<file path="src/rtl/led_serial_rx_pkg.sv">
// led_serial_rx_pkg: shared FSM encoding and counter width for the LED serial receiver
package led_serial_rx_pkg;
  localparam int CNT_W = 6;
  typedef enum logic [1:0] {IDLE = 2'd0, SHIFT = 2'd1, LATCH = 2'd2} state_t;
endpackage

</file>
<file path="src/rtl/led_serial_rx_if.sv">
// led_serial_rx_if: serial link from the LED driver plus the received-frame outputs
interface led_serial_rx_if #(parameter int DATA_BITS = 16) ();
  import led_serial_rx_pkg::*;
  logic                 sclk;
  logic                 sclrn;
  logic                 sout;
  logic                 EN;
  logic [DATA_BITS-1:0] PData;
  logic                 valid;
  logic                 frame_err;
  logic [CNT_W-1:0]     bit_cnt;
  modport master (output sclk, sclrn, sout, EN, input PData, valid, frame_err, bit_cnt);
  modport slave  (input sclk, sclrn, sout, EN, output PData, valid, frame_err, bit_cnt);
endinterface

</file>
<file path="src/rtl/led_serial_rx_sync_edge.sv">
// sync_edge: 2-flop synchronizer with a third copy for rising-edge detection
module sync_edge (
  input  logic clk,
  input  logic rstn,
  input  logic d,
  output logic level,
  output logic rise
);
  logic [2:0] s;
  always_ff @(posedge clk or negedge rstn)
    if (!rstn) s <= '0;
    else       s <= {s[1:0], d};
  assign level = s[1];
  assign rise  = s[1] & ~s[2];
endmodule

</file>
<file path="src/rtl/led_serial_rx.sv">
// led_serial_rx: deserializes LED driver frames and latches them on the EN strobe
module led_serial_rx
  import led_serial_rx_pkg::*;
#(
  parameter int DATA_BITS = 16,
  parameter bit DIR       = 1'b0
) (
  input logic           clk,
  input logic           rstn,
  led_serial_rx_if.slave bus
);
  logic sclk_lvl, sclk_rise, clr_lvl, clr_rise, sout_lvl, sout_rise, en_lvl, en_rise, unused_ok;
  state_t state, state_d;
  logic [DATA_BITS-1:0] sr, sr_d, pdata, pdata_d, shifted;
  logic [CNT_W-1:0] cnt, cnt_d, cnt_inc;
  logic valid, valid_d, err, err_d, good;
  sync_edge u_sclk  (.clk, .rstn, .d(bus.sclk),  .level(sclk_lvl), .rise(sclk_rise));
  sync_edge u_sclrn (.clk, .rstn, .d(bus.sclrn), .level(clr_lvl),  .rise(clr_rise));
  sync_edge u_sout  (.clk, .rstn, .d(bus.sout),  .level(sout_lvl), .rise(sout_rise));
  sync_edge u_en    (.clk, .rstn, .d(bus.EN),    .level(en_lvl),   .rise(en_rise));
  assign unused_ok = &{1'b0, sclk_lvl, clr_rise, sout_rise, en_lvl};
  assign shifted = DIR ? {sout_lvl, sr[DATA_BITS-1:1]} : {sr[DATA_BITS-2:0], sout_lvl};
  assign cnt_inc = &cnt ? cnt : cnt + 1'b1;
  assign good    = cnt == CNT_W'(DATA_BITS);
  // A strobe arriving with the bit that completes the frame still latches it, using the updated count
  always_comb begin
    state_d = state;
    sr_d    = sr;
    cnt_d   = cnt;
    pdata_d = pdata;
    valid_d = 1'b0;
    err_d   = 1'b0;
    case (state)
      IDLE, SHIFT: begin
        sr_d    = !clr_lvl ? '0 : sclk_rise ? shifted : sr;
        cnt_d   = !clr_lvl ? '0 : sclk_rise ? cnt_inc : cnt;
        state_d = !clr_lvl ? IDLE
                : en_rise && (sclk_rise || state == SHIFT) ? LATCH
                : sclk_rise ? SHIFT : state;
      end
      LATCH: begin
        pdata_d = good ? sr : pdata;
        valid_d = good;
        err_d   = !good;
        cnt_d   = '0;
        state_d = IDLE;
      end
      default: state_d = IDLE;
    endcase
  end
  always_ff @(posedge clk or negedge rstn)
    if (!rstn) begin
      state <= IDLE;
      sr    <= '0;
      cnt   <= '0;
      pdata <= '0;
      valid <= 1'b0;
      err   <= 1'b0;
    end else begin
      state <= state_d;
      sr    <= sr_d;
      cnt   <= cnt_d;
      pdata <= pdata_d;
      valid <= valid_d;
      err   <= err_d;
    end
  assign bus.PData     = pdata;
  assign bus.valid     = valid;
  assign bus.frame_err = err;
  assign bus.bit_cnt   = cnt;
endmodule

</file>
<file path="src/flat_wrapper.sv">
// flat-port wrapper written by rule: the top's interface ports become plain ports
module led_serial_rx_flat import led_serial_rx_pkg::*;
#(
  parameter int DATA_BITS = 16,
  parameter bit DIR       = 1'b0
)
  (clk, rstn, bus_sclk, bus_sclrn, bus_sout, bus_EN, bus_PData, bus_valid, bus_frame_err, bus_bit_cnt);
  led_serial_rx_if #(.DATA_BITS(DATA_BITS)) bus_i ();
  input logic clk;
  input logic rstn;
  input wire logic [$bits(bus_i.sclk)-1:0] bus_sclk;
  input wire logic [$bits(bus_i.sclrn)-1:0] bus_sclrn;
  input wire logic [$bits(bus_i.sout)-1:0] bus_sout;
  input wire logic [$bits(bus_i.EN)-1:0] bus_EN;
  output wire logic [$bits(bus_i.PData)-1:0] bus_PData;
  output wire logic [$bits(bus_i.valid)-1:0] bus_valid;
  output wire logic [$bits(bus_i.frame_err)-1:0] bus_frame_err;
  output wire logic [$bits(bus_i.bit_cnt)-1:0] bus_bit_cnt;
  assign bus_i.sclk = bus_sclk;
  assign bus_i.sclrn = bus_sclrn;
  assign bus_i.sout = bus_sout;
  assign bus_i.EN = bus_EN;
  assign bus_PData = bus_i.PData;
  assign bus_valid = bus_i.valid;
  assign bus_frame_err = bus_i.frame_err;
  assign bus_bit_cnt = bus_i.bit_cnt;
  led_serial_rx #(.DATA_BITS(DATA_BITS), .DIR(DIR)) u_core (.clk(clk), .rstn(rstn), .bus(bus_i));
endmodule
</file>
<file path="config.mk">
export PLATFORM = asap7
export DESIGN_NAME = led_serial_rx_flat
export DESIGN_NICKNAME = d
export VERILOG_FILES = /design/src/rtl/led_serial_rx_pkg.sv /design/src/rtl/led_serial_rx_if.sv /design/src/rtl/led_serial_rx_sync_edge.sv /design/src/rtl/led_serial_rx.sv /design/src/flat_wrapper.sv
export SDC_FILE = /design/constraint.sdc
export NUM_CORES = 1
export LEC_CHECK = 0
export BUFFER_PORTS_ARGS = -buffer_cell BUFx4_ASAP7_75t_R
export CORE_UTILIZATION = 50
export CORNER = BC
export DETAILED_ROUTE_END_ITERATION = 6
export PLACE_DENSITY = 0.84
export SLEW_MARGIN = 20
export SYNTH_ARGS = -nofsm -noshare
export SYNTH_HDL_FRONTEND = slang
export SYNTH_SLANG_ARGS = --single-unit
</file>
<file path="constraint.sdc">
# times in ps, capacitances in fF
create_clock -name clk -period 260 [get_ports clk]
set_input_delay 39 -clock clk [delete_from_list [all_inputs] [get_ports clk]]
set_output_delay 39 -clock clk [all_outputs]
set_load 1 [all_outputs]
</file>
# ---- Word-level counts from Yosys, hierarchy flattened
# Cells that the tools add are included.
dict set report totals {
  regBits 52
  input_bits 6
  output_inout_bits 24
}
dict set report op_classes {
  n_addsub 1
  eq_ne 7
  mux 12
  bitwise_logic 4
  n_reduce_logical 10
}
# operator count
set op_table {}
lappend op_table {{16-bit two-way mux} 2}
lappend op_table {{6-bit two-way mux} 3}
lappend op_table {{6-bit one-hot mux with 2 select lines} 1}
lappend op_table {{2-bit two-way mux} 4}
lappend op_table {{6-bit by 1-bit adder with 6-bit output (second input constant)} 1}
lappend op_table {{6-bit by 5-bit equality test with 1-bit output (second input constant)} 1}
lappend op_table {{6-bit AND reduction} 1}
lappend op_table {{4-bit by 2-bit != test with 1-bit output (second input constant)} 1}
lappend op_table {{2-bit AND reduction} 2}
lappend op_table {{3-bit by 2-bit != test with 1-bit output (second input constant)} 1}
lappend op_table {{3-bit != test (second input constant)} 1}
lappend op_table {{3-bit AND reduction} 1}
lappend op_table {{1-bit AND} 2}
lappend op_table {{2-bit by 1-bit equality test with 1-bit output (second input constant)} 1}
lappend op_table {{2-bit equality test (second input constant)} 1}
lappend op_table {{2-bit zero test} 1}
lappend op_table {{1-bit two-way mux} 2}
lappend op_table {{2-bit by 1-bit != test with 1-bit output (second input constant)} 1}
lappend op_table {{1-bit inverter} 2}
lappend op_table {{2-bit nonzero test} 1}
lappend op_table {{2-bit OR reduction} 1}
lappend op_table {{1-bit logical AND} 1}
lappend op_table {{1-bit zero test} 1}
lappend op_table {{1-bit logical OR} 1}

# ---- Depth between registers and ports, before layout
# Gate-level depths: netlist of the first run.
dict set report logic_depth {
  word_depth 7
  ltp_mapped 6
  depth_no_buf 4
}

# ---- Hierarchy
# A second synthesis of the first run with hierarchy kept.
dict set report unflattened {
  cells_unflattened 193
  area_unflattened_um2 33.549
}
# module n_inst cells_per_inst area_each_um2
set modules_own_cells {}
lappend modules_own_cells {led_serial_rx 1 165 27.717}
lappend modules_own_cells {sync_edge 4 7 1.458}

# ---- Worst setup path after synthesis of the first run
# OpenSTA, ideal clock, no wires.
dict set report synth_timing {
  path_kind {reg-to-reg}
  startpoint {reg u_core.cnt[1] (netlist: u_core.bus.bit_cnt[1])}
  endpoint {reg u_core.cnt[1] (netlist: u_core.bus.bit_cnt[1])}
  t_arrival_ps 163.0
  required_ps 244.4
  path_slack_ps 81.4
  path_stages_with_launch 7
  period_less_slack_ps 178.6
  path_cell_list {DFFASRHQNx1 > BUFx6f > OR5x1 > OA211x2 > BUFx6f > OA221x2 > OAI22x1}
}
dict set report synth_between {
  elab_chain_len 5
  word_cells_on_any_way 8
  classes_between {add/sub: 1; eq/ne: 1; mux: 4; reduce/logical: 2}
}
# item line_no
set synth_lines {}
lappend synth_lines {{start: declaration} led_serial_rx.sv:15} ;# logic [CNT_W-1:0] cnt, cnt_d, cnt_inc;
lappend synth_lines {{start signal: assignment} led_serial_rx.sv:62} ;# cnt <= cnt_d;
lappend synth_lines {{6-bit by 1-bit adder with 6-bit output} led_serial_rx.sv:23} ;# assign cnt_inc = &cnt ? cnt : cnt + 1'b1;
lappend synth_lines {{6-bit two-way mux} led_serial_rx.sv:23}
lappend synth_lines {{6-bit two-way mux (2 in series)} led_serial_rx.sv:36} ;# cnt_d = !clr_lvl ? '0 : sclk_rise ? cnt_inc : cnt;
lappend synth_lines {{6-bit one-hot mux with 2 select lines} led_serial_rx.sv:33} ;# case (state)
# Parallel ways exist; a longest one is shown, timed or not. The select of a mux whose other input is x is not followed.
# A chain may end at the register's enable or synchronous reset.

# ---- Worst setup path after layout of the first run
dict set report layout_timing {
  startpoint {reg u_core.cnt[0] (netlist: u_core.bus.bit_cnt[0])}
  endpoint {reg u_core.pdata[8] (netlist: u_core.bus.PData[8])}
}
dict set report layout_between {
  elab_chain_len 2
}
# item line_no
set layout_lines {}
lappend layout_lines {{6-bit by 5-bit equality test with 1-bit output} led_serial_rx.sv:24} ;# assign good = cnt == CNT_W'(DATA_BITS);
lappend layout_lines {{2-bit AND reduction (no line)} -}
lappend layout_lines {{end signal: assignment} led_serial_rx.sv:63} ;# pdata <= pdata_d;
lappend layout_lines {{end: declaration} led_serial_rx.sv:14} ;# logic [DATA_BITS-1:0] sr, sr_d, pdata, pdata_d, shifted;
# Every way passes these cells.

==> summary.md, run 1 <==
| Metric | Value |
|---|---|
| Global-route wire length before repair | `approximately 830 µm` |
| Synth top area share | `between 50% and 60%` |
| Vias in the first global route | `between 1500 and 2000` |
| Worst setup SP type | `flop` |
| CTS H-tree lvls | `2` |
| Post-CTS Setup Bufs | `0` |
| Floorplan die area | `between 100 and 150 µm²` |
| Count leader, synth | `DFFASRHQNx1` |
| FFs w/ async S/R, synth | `100.0%` |
| GR Util All Layers | `roughly 6.2%` |
| Nets | `around 280` |
| Slew margin rel. | `51.82%` |
| Worst-Skew Late Latency | `42 ps` |
| Synth top cells by count | `52 x DFFASRHQNx1, 33 x INVx1, 20 x NAND2x1, 20 x OA21x2, 19 x OAI22x1` |
| Effective utilization at floorplan | `between 50% and 60%` |
| Synth Cell Area | `roughly 33 µm²` |
| Mapped Cells | `between 150 and 200` |
| Post-synthesis register bit count | `52` |
| GP Congestion | `between 0.5 and 0.6` |
| Dominant cells by area after synthesis | `DFFASRHQNx1 59%, OAI22x1 8.3%, OA21x2 6.1%` |
| PortBufs | `29` |
| Global route overflow | `0` |
| Chip width | `a little over 10 µm` |
| CP required | `291 ps` |
| Routed length per placed instance | `1.459 µm` |
| Root buffer cell | `BUFx2` |
| ANT cells | `0` |
| DRT iter0 DRCs | `27` |
| Antenna Nets Post-Route | `0` |
| CORE AREA | `about 63 µm²` |
| Library cell with the largest summed area after synthesis | `DFFASRHQNx1` |
| Synth warn | `1` |
| Final min period | `203.5 ps` |
| Fin area | `40.34 µm²` |
| CTS tree | `done` |
| Clk slew on worst S/H paths | `35 ps` |
| Resize count post-CTS | `0` |
| Final Setup Violations | `0` |
| Pin count of the biggest net entering global routing | `53` |
| Worst Path Max Fanout | `33` |
| Post-route insts no fill | `between 300 and 400` |
| Die Y | `roughly 10 µm` |
| CP max stage cell | `DFFASRHQNx1` |
| Critical Path Sink Type | `flop` |
| Clock buffer depth | `2` |
| Peak supply drop | `a little over 4 mV` |
| Remaining routing DRC violations | `0` |
| HPWL Detailed | `roughly 340 µm` |
| PwrDens | `~11000 nW/µm²` |
| Post-synthesis cell type count | `33` |
| TritonCTS sink count | `52` |
| Total Wirelength | `between 400 and 500 µm` |
| Status | `finished clean` |
| Fmax | `approximately 4.9 GHz` |
| Hold WC Path Type | `in2async` |
| Drt via density | `about 6` |
| Row Count | `29` |
| Arrival @ worst endpoint | `234 ps` |
| Num CTS Buffers | `5` |
| Via Count | `slightly below 2000` |
| Main synth FF type | `DFFASRHQNx1` |
| Worst R2R Start | `u_core.bus.bit_cnt[0]$_DFFE_PN0P_` |
| Area growth syn-to-layout | `20.99%` |
| Share of cells above drive strength 1 | `about 29%` |
| Ports | `30` |
| Placement Cell Area | `39.06 µm²` |
| Critical path, cell by cell | `AND4x1, AND5x2, BUFx6f, OA21x2` |
| Pre-antenna DRT Iters | `3` |
| Class of the most critical setup path | `reg2reg` |
| Seq/Total Area, Yosys | `59.12%` |
| Post-route setup TNS | `0 ps` |
| Final hold vios | `0` |
| Crit-path max cell delay | `about 68 ps` |
| RSZ-0062 raised after global routing | `false` |
| Crit share post-route | `78.27%` |
| Count of pins over their slew limit | `0` |
| Clk_skew | `between 4 and 5 ps` |
| Worst Setup SP | `u_core.bus.bit_cnt[0]$_DFFE_PN0P_` |
| Syn Area/Cell | `between 0.15 and 0.2 µm²` |
| Worst-margin pin slew | `between 150 and 200 ps` |
| Leak | `about 0.018 µW` |
| Hold buffer count at CTS | `4` |
| Cell count after placement | `~320` |
| Max cap viols | `0` |
==> layer usage <==
layer	routed length (µm)	part of all wire (%)	track usage [%]
M7	0	0	0
M6	0	0	0
M5	16	3.3	2.015
M4	47	9.7	2.538
M3	248	51	11.98
M2	171	35	14.03
==> through the flow <==
| stage | power (µW) | utilization [%] | hold WS, ps | setup slack (ps) |
|---|---|---|---|---|
| after floorplan | 288.0 | - | 22.10 | 81.44 |
| after global placement | 295.4 | 61.59 | 31.01 | 67.88 |
| after detailed placement | 296.2 | 61.59 | 31.30 | 68.10 |
| after CTS | 452.7 | 63.61 | 7.725 | 60.05 |
| after global routing | 466.1 | 63.61 | 5.380 | 53.77 |
| final | 451.1 | 63.61 | 6.298 | 56.49 |
==> flip-flops by register name, indices dropped and copies added (netlist names), 2 cells and up <==
register and cells:
u_core.u_sout.s 2, u_core.state 2, u_core.u_sclk.s 3, u_core.bus.PData 16, u_core.u_sclrn.s 2, u_core.u_en.s 3, u_core.sr 16, u_core.bus.bit_cnt 6
==> kinds of logic (layout without fill, tap and decap cells) <==
family | after synthesis | after routing | share of synthesized area [%]
buf+inv | 47 | 78 | 8.920
compound gates | 51 | 51 | 20.03
simple gates | 40 | 40 | 11.81
flops | 52 | 52 | 59.12
other cells | 1 | 52 | 0.1312
==> cell usage in the layout, fill, tap and decap left out, types with 2 or more instances in the layout <==
cell | synthesis | routed
DFFASRHQNx1 | 52 | 52
TIEHIx1 | 1 | 52
INVx1 | 33 | 33
BUFx4 | 0 | 29
NAND2x1 | 20 | 20
OA21x2 | 20 | 20
OAI22x1 | 19 | 19
BUFx2 | 2 | 10
NOR2x1 | 4 | 4
OA211x2 | 3 | 3
AND3x1 | 2 | 2
OR3x1 | 2 | 2
OR4x1 | 2 | 2
OR5x1 | 2 | 2
AOI22x1 | 2 | 2
OA221x2 | 2 | 2
AND2x2 | 2 | 2
==> area by class of cell <==
type                       count  area (µm²)
tie                           52       2.274
sequential                    52       19.71
multi-input combinational     91       10.61
tap                           58       1.691
clock buffer                   7      0.6707
inverter                      36       1.662
fill                         306       23.08
clock inverter                 1      0.3208
timing repair buffer          34       3.397
==> report_power, final <==
group          total [µW]  internal [µW]  switching [µW]
clock network         159           61.6            97.4
registers             218            195            22.7
logic                74.2           31.4            42.7
==> critical path: cells and delay by family, from the launching register on <==
kind | cells | cell delay (ps)
flops | 1 | 68
simple gates | 2 | 65
compound gates | 1 | 24
buf+inv | 1 | 22
==> path summary, 6_finish.rpt <==
check	endpoint	slack (ps)	cells after the start
setup / recovery	u_core.bus.PData[8]$_DFFE_PN0P_	56	4
hold / removal	u_core.bus.PData[9]$_DFFE_PN0P_	6	1
setup reg to reg	u_core.bus.PData[8]$_DFFE_PN0P_	56	4
hold reg to reg	u_core.u_sclrn.s[1]$_DFF_PN0_	29	1
max in group asynchronous	u_core.bus.bit_cnt[4]$_DFFE_PN0P_	226	1
min in group clk	u_core.u_sclrn.s[0]$_DFF_PN0_	9	2
Note: power is estimated with default switching activity, not from simulation.
==> run 2: changes to the inputs <==
--- a/config.mk
+++ b/config.mk
@@ -5,11 +5,12 @@
 export SDC_FILE = /design/constraint.sdc
 export NUM_CORES = 1
 export LEC_CHECK = 0
+export ABC_AREA = 1
 export BUFFER_PORTS_ARGS = -buffer_cell BUFx4_ASAP7_75t_R
 export CORE_UTILIZATION = 50
 export CORNER = BC
 export DETAILED_ROUTE_END_ITERATION = 6
-export PLACE_DENSITY = 0.84
+export PLACE_DENSITY = 0.83
 export SLEW_MARGIN = 20
 export SYNTH_ARGS = -nofsm -noshare
 export SYNTH_HDL_FRONTEND = slang
==> constraint.sdc (replaced) <==
# times in ps, capacitances in fF
create_clock -name clk -period 200 [get_ports clk]
set_input_delay 30 -clock clk [delete_from_list [all_inputs] [get_ports clk]]
set_output_delay 30 -clock clk [all_outputs]
set_load 1 [all_outputs]
==> run 2 against run 1 <==
  * Largest power group unchanged
  * Worst setup slack got worse by 36 ps
  * Clock skew rose by 0.94 ps
  * Non-clock buffer count rose by 6
  * Hold slack got worse by 2.0 ps
  * Highest routed layer unchanged
  * Sequential share of layout area fell by 3.2 points
  * Flip-flop and latch count did not move
  * Die area rose by 5.0%
  * Synthesized cell count rose by 12%
  * Cell area rose by 7.0%
  * Routed wire length rose by 4.8%
==> summary.md, run 2 <==
| Metric | Value |
|---|---|
| Status | `finished clean` |
| Synth Cell Area | `35.42 µm²` |
| Post-route insts no fill | `about 370` |
| Mapped Cells | `between 200 and 250` |
| Nets | `about 310` |
| Syn Area/Cell | `about 0.17 µm²` |
| CORE AREA | `67.80 µm²` |
| Max cap viols | `0` |
| Count leader, synth | `DFFASRHQNx1` |
| Num CTS Buffers | `5` |
| Hold WC Path Type | `in2async` |
| Pin count of the biggest net entering global routing | `53` |
| Clock buffer depth | `2` |
| Floorplan die area | `about 110 µm²` |
| Chip width | `between 10 and 15 µm` |
| Effective utilization at floorplan | `a little over half` |
| HPWL Detailed | `between 300 and 400 µm` |
| Root buffer cell | `BUFx2` |
| Dominant cells by area after synthesis | `DFFASRHQNx1 56%, OAI21x1 9.6%, NAND3x1 7.7%` |
| Vias in the first global route | `about 2000` |
| Worst-margin pin slew | `about 98 ps` |
| PwrDens | `11940 nW/µm²` |
| Class of the most critical setup path | `reg2reg` |
| Critical Path Sink Type | `flop` |
| Commonest cells after routing, fill and taps aside | `52 x DFFASRHQNx1, 52 x TIEHIx1, 49 x INVx1, 29 x OAI21x1, 29 x BUFx4` |
| Worst-Skew Late Latency | `45 ps` |
| Routed length per placed instance | `about 1.4 µm` |
| Drt via density | `5.689` |
| Final min period | `roughly 180 ps` |
| Peak supply drop | `3.160 mV` |
| Leak | `~0.018 µW` |
| FFs w/ async S/R, synth | `100.0%` |
| Final Setup Violations | `0` |
| GR Util All Layers | `around 6.3%` |
| Post-synthesis register bit count | `52` |
| Ports | `30` |
| Synth top area share | `around 56%` |
| Resize count post-CTS | `0` |
| Cell count after placement | `349` |
| Post-route setup TNS | `0 ps` |
| Via Count | `2082` |
| RSZ-0062 raised after global routing | `false` |
| Total Wirelength | `between 500 and 600 µm` |
| Post-synthesis cell type count | `25` |
| Arrival @ worst endpoint | `211 ps` |
| CTS H-tree lvls | `2` |
| Area growth syn-to-layout | `21.90%` |
| PortBufs | `29` |
| CTS tree | `done` |
| Die Y | `around 10 µm` |
| Global route overflow | `0` |
| Global-route wire length before repair | `892 µm` |
| Synth top cells by count | `52 x DFFASRHQNx1, 49 x INVx1, 29 x OAI21x1` |
| Seq/Total Area, Yosys | `55.66%` |
| Library cell with the largest summed area after synthesis | `DFFASRHQNx1` |
| Row Count | `30` |
| Remaining routing DRC violations | `0` |
| ANT cells | `0` |
| DRT iter0 DRCs | `between 60 and 70` |
| Slew margin rel. | `69.42%` |
| Crit share post-route | `89.85%` |
| Placement Cell Area | `41.63 µm²` |
| Clk slew on worst S/H paths | `between 30 and 40 ps` |
| Fmax | `5.565 GHz` |
| Fin area | `approximately 43 µm²` |
| Final hold vios | `0` |
| Pre-antenna DRT Iters | `2` |
| CP required | `~230 ps` |
| TritonCTS sink count | `52` |
| Worst Path Max Fanout | `13` |
| Count of pins over their slew limit | `0` |
| Worst setup SP type | `flop` |
| Synth warn | `1` |
| Pre-CTS setup slack | `slightly below 30 ps` |
| GP Congestion | `0.5291` |
| Setup slack after layout | `about 20 ps` |
| Share of cells above drive strength 1 | `20.59%` |
| Main synth FF type | `DFFASRHQNx1` |
| Antenna Nets Post-Route | `0` |
| Clk_skew | `about 5.1 ps` |
[run 2: cell types whose count changed after synthesis, moves of 5 or more]
cell	before	now
AO22x1	0	16
AOI21x1	1	6
BUFx6f	5	0
INVx1	33	49
NAND2x1	20	6
NAND3x1	0	17
NOR2x1	4	11
OA21x2	20	0
OAI21x1	0	29
OAI22x1	19	0
[run 2: timing repair]
action | 4_1_cts | 5_1_grt
endpoints found under the hold margin | 43 | 0
setup buffers | 0 | 0
hold buffers | 9 | 0
setup endpoints to repair | 0 | 0
[run 2: worst paths after layout]
path                                                    from                                 to  slack, ps  depth (start not counted)
min reg2reg                       u_core.u_en.s[0]$_DFF_PN0_         u_core.u_en.s[1]$_DFF_PN0_         28                          1
max reg2reg                u_core.bus.bit_cnt[5]$_DFFE_PN0P_    u_core.bus.PData[4]$_DFFE_PN0P_         20                          6
max in group asynchronous                               rstn           u_core.sr[0]$_DFFE_PN0P_        165                          2
min in group clk                                    bus_sout       u_core.u_sout.s[0]$_DFF_PN0_          9                          3
max                        u_core.bus.bit_cnt[5]$_DFFE_PN0P_    u_core.bus.PData[4]$_DFFE_PN0P_         20                          6
min                                                     rstn  u_core.bus.bit_cnt[0]$_DFFE_PN0P_          4                          2
[run 2: per-stage QoR]
step	total power, µW	utilization, %	hold WS (ps)
after floorplan	307.4	-	13.10
after global routing	530.5	63.68	6.252
after global placement	327.1	61.40	31.06
final	515.4	63.68	4.319
after CTS	517.3	63.68	8.326
after detailed placement	327.9	61.40	31.30
[run 2: logic make-up after synthesis]
kind of cell	synth area share [%]
AND/OR/NAND/NOR	16.55
buffers and inverters	9.881
flip-flops	55.66
other	0.1235
AO/OA/AOI/OAI	17.79
[run 2: final cells by class]
class | count | area (µm²)
repair buffers | 40 | 3.849
multi-input cells | 100 | 12.16
flip-flops and latches | 52 | 19.71
clock inverters | 3 | 0.5249
well taps | 60 | 1.750
inverters | 54 | 2.537
fillers | 349 | 24.63
clock buffers | 5 | 0.3645
tie cells | 52 | 2.274
[run 2: critical path, cell delays in order, from the launching register on]
cell	delay (ps)
DFFASRHQNx1	63
INVx5	12
NOR2x2	8
AND3x2	35
BUFx6f	24
NAND3x1	12
OAI21x1	7
[run 2: report_power, final]
group          internal (µW)  switching, µW  total, µW  leakage (µW)
sequential               244           8.76        253       0.00540
clock                   50.0            141        191      0.000474
combinational           24.4           47.2       71.6        0.0124
[run 2: routing by layer]
metal	track usage [%]	vias to the layer above	wire length, µm
M1	-	803	-
M2	13.51	1162	181
M3	12.87	95	267
M4	2.365	22	44
M5	1.960	0	13
M6	0	0	0
M7	0	-	0
==> run 3: changes to the inputs <==
--- a/config.mk
+++ b/config.mk
@@ -11,6 +11,7 @@
 export CORNER = BC
 export DETAILED_ROUTE_END_ITERATION = 6
 export PLACE_DENSITY = 0.83
+export RECOVER_POWER = 25
 export SLEW_MARGIN = 20
 export SYNTH_ARGS = -nofsm -noshare
 export SYNTH_HDL_FRONTEND = slang
==> run 3 against run 2 <==
  * Sequential power about the same
  * Critical path depth did not move
  * Clock power hardly changed
  * Combinational power about the same
  * Hold slack improved by 4.8 ps
==> summary.md, run 3 (same netlist as run 2, synthesis figures left out) <==
| Metric | Value |
|---|---|
| Status | `finished clean` |
| Placement Cell Area | `about 42 µm²` |
| Sequential Area | `approximately 20 µm²` |
| Post-route setup TNS | `0 ps` |
| Die Y | `about 10 µm` |
| Row Count | `30` |
| Root buffer cell | `BUFx2` |
| Crit share post-route | `89.85%` |
| Worst-margin pin slew | `between 150 and 200 ps` |
| Class of the most critical setup path | `reg2reg` |
| Fillers | `roughly 350` |
| Clock buffer depth | `2` |
| Antenna Nets Post-Route | `0` |
| Final hold vios | `0` |
| Ports | `30` |
| Worst-Skew Late Latency | `45 ps` |
| ANT cells | `0` |
| DRT iter0 DRCs | `67` |
| Slew margin rel. | `a little under half` |
| Global-route wire length before repair | `892 µm` |
| Via Count | `2082` |
| Fmax | `approximately 5.6 GHz` |
| Final min period | `approximately 180 ps` |
| Total Wirelength | `~510 µm` |
| Count of pins over their slew limit | `0` |
| Pre-antenna DRT Iters | `2` |
| Floorplan die area | `between 100 and 150 µm²` |
| Crit-path max cell delay | `63 ps` |
| TritonCTS sink count | `52` |
| Worst Path Max Fanout | `13` |
| Remaining routing DRC violations | `0` |
| Global route overflow | `0` |
| Clk slew on worst S/H paths | `38 ps` |
| Peak supply drop | `3.160 mV` |
| Routed length per placed instance | `around 1.4 µm` |
| CTS H-tree lvls | `2` |
| Wire length on M2 | `181 µm` |
| Num CTS Buffers | `5` |
| CP required | `around 230 ps` |
| CP max stage cell | `DFFASRHQNx1` |
| Setup slack after layout | `between 20 and 25 ps` |
| Critical Path Sink Type | `flop` |
| M4 wire len | `roughly 44 µm` |
| Area growth syn-to-layout | `21.82%` |
| CTS tree | `done` |
| HPWL Detailed | `between 300 and 400 µm` |
| Arrival @ worst endpoint | `211 ps` |
| Max cap viols | `0` |
| Pre-CTS setup slack | `between 20 and 30 ps` |
| Clk_skew | `~5.1 ps` |
| Hold WC Path Type | `in2reg` |
| Fin area | `~43 µm²` |
| Worst reg2reg path depth | `6` |
| GR Util All Layers | `6.264%` |
| CP Depth | `6` |
| CORE AREA | `67.80 µm²` |
| Post-CTS Setup Bufs | `0` |
| Drt via density | `5.689` |
| Leak | `around 0.018 µW` |
| Critical path, cell by cell | `INVx5, NOR2x2, AND3x2, BUFx6f, NAND3x1, OAI21x1` |
| Worst setup SP type | `flop` |
| Commonest cells after routing, fill and taps aside | `52 x DFFASRHQNx1, 52 x TIEHIx1, 49 x INVx1, 29 x OAI21x1, 28 x BUFx4` |
| RSZ-0062 raised after global routing | `false` |
| Share of cells above drive strength 1 | `about a fifth` |
| GP Congestion | `0.5291` |
| Nets | `between 300 and 400` |
| Buf/Inv on CP | `2` |
| M3 WL post-DR | `~270 µm` |
| Hold path cells | `3` |
| PwrDens | `approximately 12000 nW/µm²` |
| Multi-input combinational cell area | `12.16 µm²` |
| PortBufs | `29` |
| Chip width | `approximately 10 µm` |
| CP top delay family | `flip-flops` |
| Effective utilization at floorplan | `a little over half` |
| Final Setup Violations | `0` |
| Vias in the first global route | `2035` |
| Pin count of the biggest net entering global routing | `53` |
-- run 3: cell count changes in the layout (fill, tap and decap cells not counted) --
cell / previous run / this run
BUFx2: 14 / 15
BUFx4: 29 / 28
-- run 3: area by class of cell --
cell class | instances | area share [%]
timing repair buffer | 40 | 8.854
sequential | 52 | 45.69
inverter | 54 | 5.880
clock buffer | 5 | 0.8449
multi-input combinational | 100 | 28.19
clock inverter | 3 | 1.217
tie | 52 | 5.272
tap | 60 | 4.055
-- run 3: final timing paths --
path	start	endpoint	slack (ps)
setup / recovery	u_core.bus.bit_cnt[5]$_DFFE_PN0P_	u_core.bus.PData[4]$_DFFE_PN0P_	20
hold reg to reg	u_core.u_en.s[0]$_DFF_PN0_	u_core.u_en.s[1]$_DFF_PN0_	28
max in group asynchronous	rstn	u_core.sr[0]$_DFFE_PN0P_	141
hold / removal	bus_sout	u_core.u_sout.s[0]$_DFF_PN0_	9
setup reg to reg	u_core.bus.bit_cnt[5]$_DFFE_PN0P_	u_core.bus.PData[4]$_DFFE_PN0P_	20
min in group asynchronous	rstn	u_core.bus.bit_cnt[0]$_DFFE_PN0P_	22
-- run 3: worst reg2reg max path: cells and delay by family (launching register included) --
family,cells,stage delay (ps)
compound gates,1,7
buf+inv,2,37
flops,1,63
simple gates,3,60
-- run 3: metal layers --
| metal | part of all wire, % | track usage [%] | vias up |
|---|---|---|---|
| M6 | 0 | 0 | 0 |
| M2 | 36 | 13.51 | 1162 |
| M3 | 53 | 12.87 | 95 |
| M7 | 0 | 0 | - |
| M5 | 2.6 | 1.960 | 0 |
| M4 | 8.7 | 2.365 | 22 |
| M1 | - | - | 803 |
-- run 3: timing repair --
action / 4_1_cts / 5_1_grt
endpoints found under the setup margin: 0 / 0
endpoints found under the hold margin: 43 / 0
gates resized for setup: 0 / 0
hold buffers: 9 / 0
-- run 3: where the power goes --
part	switching [µW]	internal [µW]
Clock	141	50.0
Sequential	8.76	244
Combinational	47.2	24.1
-- run 3: stage by stage --
step / total power, µW / hold slack (ps) / instances / utilization [%]
floorplan: 307.4 / 13.10 / 265 / -
global placement: 327.1 / 31.06 / 349 / 61.40
detailed placement: 327.9 / 31.30 / 349 / 61.40
CTS: 517.3 / 8.326 / 366 / 63.68
global route: 530.3 / 6.766 / 366 / 63.63
finish: 515.2 / 9.165 / 366 / 63.63
